--- src/rtl/mux4_sched_pkg.sv ---
// Shared constants and state encoding for the four-way round-robin mux scheduler.
package mux4_sched_pkg;

   localparam int unsigned N_REQ = 4;
   localparam int unsigned SEL_W = 2;
   localparam int unsigned CNT_W = 4;

   typedef enum logic {
      S_IDLE,
      S_GRANT
   } state_t;

endpackage

--- src/rtl/mux4_rr_sched_if.sv ---
// Requester-side bus of the scheduler: requests and data in, grant and mux result out.
interface mux4_rr_sched_if;
   import mux4_sched_pkg::*;

   logic             en;
   logic [N_REQ-1:0] req;
   logic [N_REQ-1:0] din;
   logic [N_REQ-1:0] gnt;
   logic [SEL_W-1:0] sel;
   logic             y;
   logic             valid;
   logic             busy;

   modport master (
      output en, req, din,
      input  gnt, sel, y, valid, busy
   );

   modport slave (
      input  en, req, din,
      output gnt, sel, y, valid, busy
   );

endinterface

--- src/rtl/rr_pick4.sv ---
// Combinational round-robin picker: first requester found searching ptr, ptr+1, ... mod 4.
module rr_pick4
   import mux4_sched_pkg::*;
(
   input  logic [N_REQ-1:0] i_req,
   input  logic [SEL_W-1:0] i_ptr,
   output logic [N_REQ-1:0] o_win,
   output logic [SEL_W-1:0] o_index,
   output logic             o_any
);

   logic [SEL_W-1:0] w_idx;

   // Scan from the lowest priority back to ptr so the last hit is the winner.
   always_comb begin
      w_idx   = '0;
      o_index = '0;
      for (int k = N_REQ - 1; k >= 0; k--) begin
         w_idx = i_ptr + SEL_W'(k);
         if (i_req[w_idx]) begin
            o_index = w_idx;
         end
      end
   end

   assign o_any = |i_req;
   assign o_win = o_any ? (N_REQ'(1) << o_index) : '0;

endmodule

--- src/rtl/mux4_rr_sched.sv ---
// Round-robin scheduler in front of a 4:1 mux: bounded-burst grants and a registered output bit.
module mux4_rr_sched
   import mux4_sched_pkg::*;
#(
   parameter int unsigned MAX_HOLD = 4
) (
   input  logic                    clk,
   input  logic                    rst_n,
   mux4_rr_sched_if.slave          s_if
);

   state_t           r_state;
   logic [SEL_W-1:0] r_ptr;
   logic [CNT_W-1:0] r_cnt;
   logic [N_REQ-1:0] r_gnt;
   logic [SEL_W-1:0] r_sel;
   logic             r_y;
   logic             r_valid;
   logic             r_busy;

   logic [N_REQ-1:0] w_win;
   logic [SEL_W-1:0] w_index;
   logic             w_any;
   logic [SEL_W-1:0] w_pick_ptr;
   logic             w_expire;
   logic             w_drop;

   // On a release the rotated pointer (sel+1) must already apply to the same-edge re-arbitration.
   assign w_pick_ptr = (r_state == S_GRANT) ? r_sel + SEL_W'(1) : r_ptr;
   assign w_expire   = (r_cnt + CNT_W'(1)) == CNT_W'(MAX_HOLD);
   assign w_drop     = ~s_if.req[r_sel];

   rr_pick4 u_pick (
      .i_req   (s_if.req),
      .i_ptr   (w_pick_ptr),
      .o_win   (w_win),
      .o_index (w_index),
      .o_any   (w_any)
   );

   always_ff @(posedge clk or negedge rst_n) begin
      if (!rst_n) begin
         r_state <= S_IDLE;
         r_ptr   <= '0;
         r_cnt   <= '0;
         r_gnt   <= '0;
         r_sel   <= '0;
         r_y     <= 1'b0;
         r_valid <= 1'b0;
         r_busy  <= 1'b0;
      end else begin
         unique case (r_state)
            S_IDLE: begin
               r_valid <= 1'b0;
               if (s_if.en && w_any) begin
                  r_gnt   <= w_win;
                  r_sel   <= w_index;
                  r_cnt   <= '0;
                  r_state <= S_GRANT;
                  r_busy  <= 1'b1;
               end else begin
                  r_gnt <= '0;
               end
            end
            S_GRANT: begin
               if (!s_if.en) begin
                  r_valid <= 1'b0;
                  r_gnt   <= '0;
                  r_ptr   <= r_sel + SEL_W'(1);
                  r_state <= S_IDLE;
                  r_busy  <= 1'b0;
               end else begin
                  if (w_drop) begin
                     r_valid <= 1'b0;
                  end else begin
                     r_y     <= s_if.din[r_sel];
                     r_valid <= 1'b1;
                     r_cnt   <= r_cnt + CNT_W'(1);
                  end
                  // A dropped request releases without capture even if the hold also expired.
                  if (w_drop || w_expire) begin
                     r_ptr <= r_sel + SEL_W'(1);
                     if (w_any) begin
                        r_gnt <= w_win;
                        r_sel <= w_index;
                        r_cnt <= '0;
                     end else begin
                        r_gnt   <= '0;
                        r_state <= S_IDLE;
                        r_busy  <= 1'b0;
                     end
                  end
               end
            end
            default: r_state <= S_IDLE;
         endcase
      end
   end

   assign s_if.gnt   = r_gnt;
   assign s_if.sel   = r_sel;
   assign s_if.y     = r_y;
   assign s_if.valid = r_valid;
   assign s_if.busy  = r_busy;

endmodule

--- src/flat_wrapper.sv ---
// flat-port wrapper written by rule: the top's interface ports become plain ports
module mux4_rr_sched_flat import mux4_sched_pkg::*;
#(
   parameter int unsigned MAX_HOLD = 4
)
  (clk, rst_n, s_if_en, s_if_req, s_if_din, s_if_gnt, s_if_sel, s_if_y, s_if_valid, s_if_busy);
  mux4_rr_sched_if s_if_i ();
  input  logic clk;
  input  logic rst_n;
  input wire logic [$bits(s_if_i.en)-1:0] s_if_en;
  input wire logic [$bits(s_if_i.req)-1:0] s_if_req;
  input wire logic [$bits(s_if_i.din)-1:0] s_if_din;
  output wire logic [$bits(s_if_i.gnt)-1:0] s_if_gnt;
  output wire logic [$bits(s_if_i.sel)-1:0] s_if_sel;
  output wire logic [$bits(s_if_i.y)-1:0] s_if_y;
  output wire logic [$bits(s_if_i.valid)-1:0] s_if_valid;
  output wire logic [$bits(s_if_i.busy)-1:0] s_if_busy;
  assign s_if_i.en = s_if_en;
  assign s_if_i.req = s_if_req;
  assign s_if_i.din = s_if_din;
  assign s_if_gnt = s_if_i.gnt;
  assign s_if_sel = s_if_i.sel;
  assign s_if_y = s_if_i.y;
  assign s_if_valid = s_if_i.valid;
  assign s_if_busy = s_if_i.busy;
  mux4_rr_sched #(.MAX_HOLD(MAX_HOLD)) u_core (.clk(clk), .rst_n(rst_n), .s_if(s_if_i));
endmodule
--- config.mk ---
export PLATFORM = ihp-sg13g2
export DESIGN_NAME = mux4_rr_sched_flat
export DESIGN_NICKNAME = d
export VERILOG_FILES = /design/src/rtl/mux4_sched_pkg.sv /design/src/rtl/mux4_rr_sched_if.sv /design/src/rtl/rr_pick4.sv /design/src/rtl/mux4_rr_sched.sv /design/src/flat_wrapper.sv
export SDC_FILE = /design/constraint.sdc
export NUM_CORES = 1
export LEC_CHECK = 0
export ABC_AREA = 1
export BUFFER_PORTS_ARGS = -buffer_cell sg13g2_buf_2
export CAP_MARGIN = 40
export CORE_UTILIZATION = 50
export DETAILED_ROUTE_END_ITERATION = 8
export PLACE_DENSITY = 0.75
export SYNTH_ARGS = -nofsm -noshare
export SYNTH_HDL_FRONTEND = slang
export SYNTH_SLANG_ARGS = --single-unit
export TNS_END_PERCENT = 50
--- constraint.sdc ---
create_clock -name clk -period 1.4 [get_ports clk]
set_clock_uncertainty 0.2 [all_clocks]
set_input_delay 0.07 -clock clk [delete_from_list [all_inputs] [get_ports clk]]
set_output_delay 0.07 -clock clk [all_outputs]
set_load 0.01 [all_outputs]
==> summary.md, run 1 <==
| Metric | Value |
|---|---|
| Status | complete, but fails checks |
| Failing checks | setup timing |
| Most common cell after layout, fill and taps aside | nand2_1 |
| CP Capture Type | register |
| H-Tree Depth | 2 |
| Worst hold path type | primary input to register |
| Average wire per standard cell | 18.2 um |
| WHS | 0.00948 ns |
| Critical path buffers and inverters | 5 |
| Worst path required time | 1.26 ns |
| PortBufs | 19 |
| Fmax | 0.667 GHz |
| Setup Viol. Count Final | 6 |
| Post-synth cell types | 23 |
| Syn_area_per_cell | 12.8 sq um |
| Worst skew pair latency | 0.19 ns |
| Gr usage total | 5.96% |
| CP delay by family, top | simple AND/OR/NAND/NOR gates |
| Vias in the first global route | 1156 |
| Area grow syn2layout | 25.8% |
| Crit Path Class | register to register |
| Share of the yosys chip area belonging to registers | 37.6% |
| DIE HEIGHT | 99.5 um |
| Setup TNS | -0.472 ns |
| Antenna-violating nets left | 0 |
| Worst path most repeated cell | nand2_2 |
| Largest net degree at the start of global routing | 8 |
| Least-Margin Pin Slew | 0.234 ns |
| Final hold violation count | 0 |
| Leakage | 90.1 nW |
| Clock tree buffer depth | 2 |
| Final worst path period share | 107% |
| Clock Sinks | 16 |
| RSZ-0062 raised after global routing | yes |
| FP Rows | 16 |
| Crit Path Max Fanout | 7 |
| Placed cell count | 206 |
| Fill cell count | 216 |
| Initial core utilization | 53.9% |
| Crit path time final | 1.50 ns |
| Core Area | 0.00386 sq mm |
| Post-Syn Nets | 174 |
| PnR Total Power | 2.18 mW |
| Max-Cap Viols | 0 |
| Share of layout cells above drive strength 1 | 27.3% |
| CP Cell Sequence | inv_8, nand2_2, nand2_2, buf_8, buf_2, o21ai_1, buf_1, buf_1, nand2_1, nand2_2, nand2_2, a21oi_1, nand2_1, nand2_1 |
| Final wirelength | 4.12 mm |
| Cell Area, Synth | 0.00208 sq mm |
| GRT Residual Overflow | 0 |
| DR vias/cell | 5.45 |
| Drt pass-1 iters | 4 |
| Reg-to-reg slack, setup | -0.1 ns |
| Num CTS Buffers | 5 |
| WP data arrival | 1.36 ns |
| Worst-path clk slew | 0.05 ns |
| Residual DRC count | 0 |
| CTS tree | built |
| Vias | 1237 |
| Tapcell Cnt | 0 |
| Die Wd | 99.5 um |
| HPWL Detailed | 3.22 mm |
| Largest vdd supply drop | 8730 uV |
| Max-slew violations | 0 |
| Slowest stage delay, CP | 0.24 ns |
| Synth Warn # | 1 |
| Number of inserted diodes | 0 |
| Cells after Synth | 163 |
| GPL Wtd Cong | 0.475 |
| Worst slew margin | 90.7% |
| Finished Layout Cells | 227 |
| Max-fanout violation count | 0 |
| Initial antenna violation count | 0 |
| Slowest cell on the critical path | dfrbpq_2 |
| Yosys reg bits | 16 |
| Nets | 237 |
| First-pass GRT wire length | 6.49 mm |
| Detailed Route Iter0 Violations | 72 |
| Final worst setup slack | -0.0986 ns |
| Startpoint types | register |
| Die area | 0.00991 sq mm |
| Pwr Density | 833 mW/mm^2 |
| CTS root buf | buf_2 |
| Most frequent cells in the layout | nand2_1 (50), buf_1 (35), buf_2 (28), nand2_2 (21) |
| Number of top-level pins | 20 |
==> final cells by class <==
class / count / area, sq um / area share [%]
inverter: 16 / 107 / 4.09
sequential: 16 / 789 / 30.1
clock buffer: 8 / 67.1 / 2.56
multi-input combinational: 129 / 1160 / 44.3
timing repair buffer: 58 / 497 / 19.0
==> stage by stage <==
step	setup WS, ns	cell area [sq um]	util [%]
finish	-0.0986	2620	67.9
global route	-0.226	2620	67.9
CTS	-0.0688	2540	65.9
detailed placement	-0.0807	2390	61.8
global placement	-0.0328	2390	61.8
floorplan	0.00540	2080	-
==> routing by layer <==
layer   GRT usage, %  wire [um]  vias up
Metal3          9.23       1740       32
Metal2          15.4       2260      546
Metal1             -          -      659
Metal5             0          0        -
Metal4             0        117        0
==> where the power goes <==
group / switching [mW] / total (mW) / internal, mW
Combinational: 0.612 / 1.07 / 0.462
Sequential: 0.0747 / 0.902 / 0.827
Clock: 0.111 / 0.205 / 0.0947
Total: 0.798 / 2.18 / 1.38
==> cell families (layout without fill, tap and decap cells) <==
family / Yosys count / after routing / synth area share (%)
AOI/OAI and AO/OA: 26 / 26 / 11.9
xor gates and xnor gates: 2 / 2 / 1.39
DFF: 16 / 16 / 37.6
muxes: 2 / 2 / 1.83
and+or+nand+nor: 99 / 99 / 38.9
buffers and inverters: 18 / 82 / 8.28
==> sequential cells by signal, indices dropped and copies added (netlist names) <==
register and cells:
u_core.r_state 1, u_core.s_if.sel 2, u_core.s_if.busy 1, u_core.s_if.gnt 4, u_core.s_if.y 1, u_core.r_ptr 2, u_core.s_if.valid 1, u_core.r_cnt 4
==> path summary, 6_finish.rpt <==
kind,from,to,depth (start not counted)
worst max-delay path,u_core.s_if.sel[0],u_core.s_if.gnt[0],14
worst min-delay path,s_if_din[0],u_core.s_if.y,4
worst max register to register,u_core.s_if.sel[0],u_core.s_if.gnt[0],14
worst min register to register,u_core.s_if.gnt[3],u_core.s_if.gnt[3],2
max in group asynchronous,rst_n,u_core.s_if.sel[0],3
min in group asynchronous,rst_n,u_core.s_if.busy,2
==> worst reg2reg max path, stage delays in order (launching register included) <==
cell and delay (ns):
dfrbpq_2 0.24, inv_8 0.04, nand2_2 0.03, nand2_2 0.08, buf_8 0.10, buf_2 0.07, o21ai_1 0.12, buf_1 0.09
buf_1 0.06, nand2_1 0.06, nand2_2 0.04, nand2_2 0.05, a21oi_1 0.10, nand2_1 0.06, nand2_1 0.04
==> synth_stat cells (all sizes together) <==
master  count  share of area [%]
nand2      71                 27
dfrbpq     16                 38
inv        16                5.0
o21ai      12                5.2
nor2       11                4.2
a21oi      10                4.6
nand3       9                3.9
a22oi       4                2.1
nand2b      3                1.3
buf         2                3.3
mux2        2                1.8
nor2b       2               0.87
xnor2       2                1.4
and2        1               0.44
nand4       1               0.52
nor4        1               0.52
==> repair_timing <==
action | 4_1_cts | 5_1_grt
setup buffers | 5 | 6
pin swaps | 7 | 13
hold buffers | 2 | 0
hold endpoints to repair | 4 | 0
endpoints found under the setup margin | 5 | 11
gates resized for setup | 6 | 10
cloned | 0 | 0
Note: power is estimated with default switching activity, not from simulation.
==> inputs of run 2 (changes only) <==
HOLD_SLACK_MARGIN = 0.1   (was not set)
==> summary.md, run 2 (synthesized netlist as in run 1, its figures left out) <==
| Metric | Value |
|---|---|
| Max-Cap Viols | 0 |
| Worst skew pair latency | 0.19 ns |
| Vias | 1243 |
| PortBufs | 19 |
| Worst-path clk slew | 0.06 ns |
| Final wirelength | 4.25 mm |
| Largest net degree at the start of global routing | 8 |
| Initial core utilization | 53.9% |
| Max-slew violations | 0 |
| Worst slew margin | 90.8% |
| GPL Wtd Cong | 0.475 |
| DIE HEIGHT | 99.5 um |
| Clock tree buffer depth | 2 |
| Crit path time final | 1.50 ns |
| Core Util, Final | 70.3% |
| Residual DRC count | 0 |
| Tapcell Cnt | 0 |
| CTS root buf | buf_2 |
| CP startpoint | u_core.s_if.sel[0] |
| FP Rows | 16 |
| Drt pass-1 iters | 4 |
| Crit Path Class | register to register |
| DR vias/cell | 5.38 |
| Core Area | 0.00386 sq mm |
| Final worst setup slack | -0.0959 ns |
| Area grow syn2layout | 30.3% |
| HPWL Detailed | 3.22 mm |
| Worst path required time | 1.26 ns |
| Failing checks | setup timing |
| Number of inserted diodes | 0 |
| Final hold violation count | 0 |
| Worst hold path type | register to register |
| H-Tree Depth | 2 |
| WP data arrival | 1.36 ns |
| Num CTS Buffers | 5 |
| Antenna-violating nets left | 0 |
| Min-delay src | u_core.s_if.gnt[3] |
| Post-DP Area | 0.00239 sq mm |
| Clock Sinks | 16 |
| Most frequent cells in the layout | nand2_1 (46), buf_1 (35), buf_2 (27), nand2_2 (25) |
| Nets | 241 |
| Number of top-level pins | 20 |
| Share of layout cells above drive strength 1 | 28.6% |
| Least-Margin Pin Slew | 0.232 ns |
| WHS | 0.101 ns |
| Worst r2r src | u_core.s_if.sel[0] |
| Initial antenna violation count | 0 |
| Largest vdd supply drop | 10600 uV |
| GRT Residual Overflow | 0 |
| RSZ-0062 raised after global routing | yes |
| PnR Total Power | 2.24 mW |
| CP Capture Type | register |
| First-pass GRT wire length | 6.62 mm |
| Startpoint types | register |
| Final worst path period share | 107% |
| Max-fanout violation count | 0 |
| Gr usage total | 6.09% |
| Most common cell after layout, fill and taps aside | nand2_1 |
| Pwr Density | 827 mW/mm^2 |
| Average wire per standard cell | 18.4 um |
| Final instance area | 0.00271 sq mm |
| Die Wd | 99.5 um |
| Die area | 0.00991 sq mm |
| Detailed Route Iter0 Violations | 106 |
| CTS tree | built |
| Setup Viol. Count Final | 6 |
| Vias in the first global route | 1181 |
| Fill cell count | 208 |
| Leakage | 86.7 nW |
| Crit Path Max Fanout | 7 |
| Status | complete, but fails checks |
| Fmax | 0.669 GHz |
-- run 2: changes by cell type in the layout (fill, tap and decap cells not counted), sizes merged --
cell         change
dlygate4sd3      +4
-- run 2: timing repair --
action | CTS | global route
hold buffers | 6 | 0
pin swaps | 7 | 13
setup buffers | 5 | 6
gates resized for setup | 6 | 15
hold endpoints to repair | 30 | 0
setup endpoints to repair | 5 | 11
-- run 2: power by group --
group          switching [mW]  internal (mW)
clock network           0.109         0.0947
registers              0.0754          0.827
logic                   0.630          0.507
-- run 2: worst max-delay path, stage by stage (launching register included) --
cell      delay [ns]
dfrbpq_2        0.24
inv_8           0.03
nand2_2         0.03
nand2_2         0.08
buf_8           0.10
buf_8           0.07
o21ai_1         0.12
buf_1           0.10
buf_1           0.07
nand2_2         0.05
nand2_2         0.03
nand2_2         0.05
a21oi_1         0.10
nand2_1         0.06
nand2_1         0.04
-- run 2: path summary, 6_finish.rpt --
kind                                 endpoint  slack, ns  depth (start not counted)
setup / recovery           u_core.s_if.gnt[0]       -0.1                         14
hold / removal             u_core.s_if.gnt[3]       0.10                          2
setup reg to reg           u_core.s_if.gnt[0]       -0.1                         14
hold reg to reg            u_core.s_if.gnt[3]       0.10                          2
max in group asynchronous  u_core.s_if.sel[0]       0.53                          3
min in group asynchronous    u_core.s_if.busy       0.25                          2
-- run 2: cell type report --
cell class / count / area (sq um) / area share (%)
Clock buffer: 8 / 67.1 / 2.47
Inverter: 16 / 107 / 3.94
Multi-Input combinational cell: 129 / 1170 / 43.2
Sequential cell: 16 / 789 / 29.1
Timing Repair Buffer: 62 / 577 / 21.3
-- run 2: metrics by stage --
stage | setup slack, ns | cells | TNS [ns]
after global routing | -0.238 | 231 | -1.40
after floorplan | 0.00540 | 163 | 0
after CTS | -0.0688 | 225 | -0.271
after detailed placement | -0.0807 | 206 | -0.272
final | -0.0959 | 231 | -0.473
after global placement | -0.0328 | 206 | -0.0834
-- run 2: per-layer routing --
| layer | wire, um | vias to the layer above | global-route usage [%] |
|---|---|---|---|
| Metal1 | - | 666 | - |
| Metal2 | 2320 | 548 | 15.7 |
| Metal3 | 1770 | 29 | 9.42 |
| Metal4 | 162 | 0 | 0 |
| Metal5 | 0 | - | 0 |
==> inputs of run 3 (changes only) <==
CORE_MARGIN = 25   (was not set)
==> summary.md, run 3 (synthesized netlist as in run 1, its figures left out) <==
| Metric | Value |
|---|---|
| Worst r2r src | u_core.r_state |
| Vias | 1236 |
| Area grow syn2layout | 27.6% |
| CP Cell Sequence | buf_1, nand3_1, nand2_2, buf_2, nand2_2, nand2_1, nand2_1, nand2_2, nand2_2, nand2_2, nand2_2, nor2_2, nand2_1, nand2_1 |
| Most frequent cells in the layout | nand2_1 (42), nand2_2 (29), buf_2 (28), buf_1 (25), dfrbpq_1 (13) |
| Slowest stage delay, CP | 0.22 ns |
| GPL Wtd Cong | 0.485 |
| Grt Metal2 use | 12.0% |
| Initial core utilization | 53.9% |
| Max-fanout violation count | 0 |
| Drt pass-1 iters | 4 |
| HPWL Detailed | 3.25 mm |
| Metal3 Usage GRT | 7.51% |
| GRT busiest layer | Metal2 |
| RSZ-0062 raised after global routing | yes |
| Crit path time final | 1.50 ns |
| Worst hold path type | register to register |
| H-Tree Depth | 2 |
| DR vias/cell | 5.57 |
| Fmax | 0.668 GHz |
| Final worst path period share | 107% |
| Critical path buffers and inverters | 2 |
| First-pass GRT wire length | 6.99 mm |
| Largest vdd supply drop | 8280 uV |
| CTS tree | built |
| FP Rows | 16 |
| Core Area | 0.00386 sq mm |
| PnR Total Power | 2.25 mW |
| Worst path most repeated cell | nand2_2 |
| Worst path required time | 1.27 ns |
| Max-Cap Viols | 0 |
| Gr usage total | 4.79% |
| Reg2reg path depth | 14 |
| CTS root buf | buf_2 |
| Final hold violation count | 0 |
| CP Capture Type | register |
| Least-Margin Pin Slew | 0.233 ns |
| Failing checks | setup timing |
| WP data arrival | 1.37 ns |
| Pre-CTS setup slack | -0.0949 ns |
| RR Endpoint | u_core.s_if.gnt[2] |
| PortBufs | 19 |
| Final worst setup slack | -0.0974 ns |
| Die area | 0.0131 sq mm |
| CP Capture Point | u_core.s_if.gnt[2] |
| Vias in the first global route | 1257 |
| Leakage | 89.4 nW |
| Startpoint types | register |
| Worst-path clk slew | 0.06 ns |
| Worst slew margin | 90.7% |
| Status | complete, but fails checks |
| Fill cell count | 213 |
| Max-slew violations | 0 |
| Most common cell after layout, fill and taps aside | nand2_1 |
| CP delay by family, top | simple AND/OR/NAND/NOR gates |
| Detailed Route Iter0 Violations | 55 |
| Number of top-level pins | 20 |
| Final instance area | 0.00266 sq mm |
| Largest net degree at the start of global routing | 9 |
| Nets | 232 |
| Share of layout cells above drive strength 1 | 32.4% |
| Critical path depth | 14 |
| Post-DP Area | 0.00236 sq mm |
| Residual DRC count | 0 |
| Core Util, Final | 68.8% |
| CP startpoint | u_core.r_state |
| Clock tree buffer depth | 2 |
| Die Wd | 115 um |
| Crit Path Class | register to register |
| Number of inserted diodes | 0 |
| Setup TNS | -0.506 ns |
| Pwr Density | 846 mW/mm^2 |
| Tapcell Cnt | 0 |
| Crit Path Max Fanout | 4 |
| GRT Residual Overflow | 0 |
| Clock Sinks | 16 |
| Final wirelength | 4.41 mm |
| Metal4 GRT Util | 0.258% |
| Num CTS Buffers | 5 |
| Antenna-violating nets left | 0 |
| Worst skew pair latency | 0.18 ns |
| Slowest cell on the critical path | dfrbpq_2 |
| DIE HEIGHT | 115 um |
| Reg-to-reg slack, setup | -0.1 ns |
| Average wire per standard cell | 19.9 um |
| Setup Viol. Count Final | 6 |
| Initial antenna violation count | 0 |
[run 3: changes by cell type in the layout (fill, tap and decap cells not counted)]
cell / previous run / this run
buf_1: 35 / 25
buf_2: 27 / 28
buf_4: 0 / 1
buf_8: 2 / 1
inv_1: 13 / 12
inv_2: 1 / 2
nand2_1: 46 / 42
nand2_2: 25 / 29
[run 3: per-layer routing]
| layer | wire, um | part of all wire [%] |
|---|---|---|
| Metal2 | 2400 | 54 |
| Metal4 | 180 | 4.1 |
| Metal5 | 16 | 0.36 |
| Metal3 | 1820 | 41 |
[run 3: area by class of cell]
type / instances / area, sq um / share of cell area [%]
clock buffer: 8 / 67.1 / 2.53
inverter: 16 / 109 / 4.10
multi-input combinational: 129 / 1190 / 44.7
sequential: 16 / 789 / 29.7
timing repair buffer: 53 / 504 / 19.0
[run 3: report_power, final]
group | switching (mW) | internal [mW]
logic | 0.646 | 0.496
clock network | 0.111 | 0.0947
registers | 0.0729 | 0.827
[run 3: per-stage QoR]
stage / hold slack [ns] / std cells
after floorplan: -0.0330 / 163
after global placement: 0.0709 / 203
after detailed placement: 0.0739 / 203
after CTS: 0.108 / 221
after global routing: 0.119 / 222
final: 0.107 / 222
[run 3: worst min path at each step]
stage,startpoint,end,cells after the start
5_1_grt,u_core.r_ptr[0],u_core.r_ptr[0],2
3_3_place_gp,rst_n,u_core.s_if.gnt[2],1
6_report,u_core.s_if.gnt[1],u_core.s_if.gnt[1],2
3_5_place_dp,rst_n,u_core.s_if.gnt[2],1
2_1_floorplan,rst_n,u_core.r_cnt[0],0
4_1_cts,u_core.r_ptr[0],u_core.r_ptr[0],2
[run 3: worst reg2reg max path, stage by stage (launching register included)]
cell and delay [ns]:
dfrbpq_2 0.22, buf_1 0.09, nand3_1 0.15, nand2_2 0.11
buf_2 0.12, nand2_2 0.05, nand2_1 0.04, nand2_1 0.07
nand2_2 0.04, nand2_2 0.04, nand2_2 0.04, nand2_2 0.05
nor2_2 0.07, nand2_1 0.06, nand2_1 0.04
[run 3: what timing repair did]
action                                  CTS  global route
hold buffers                              6             0
endpoints found under the setup margin    5            11
resized for setup                        16            11
pin swaps                                 9             7
setup buffers                             4             1
endpoints found under the hold margin    19             0
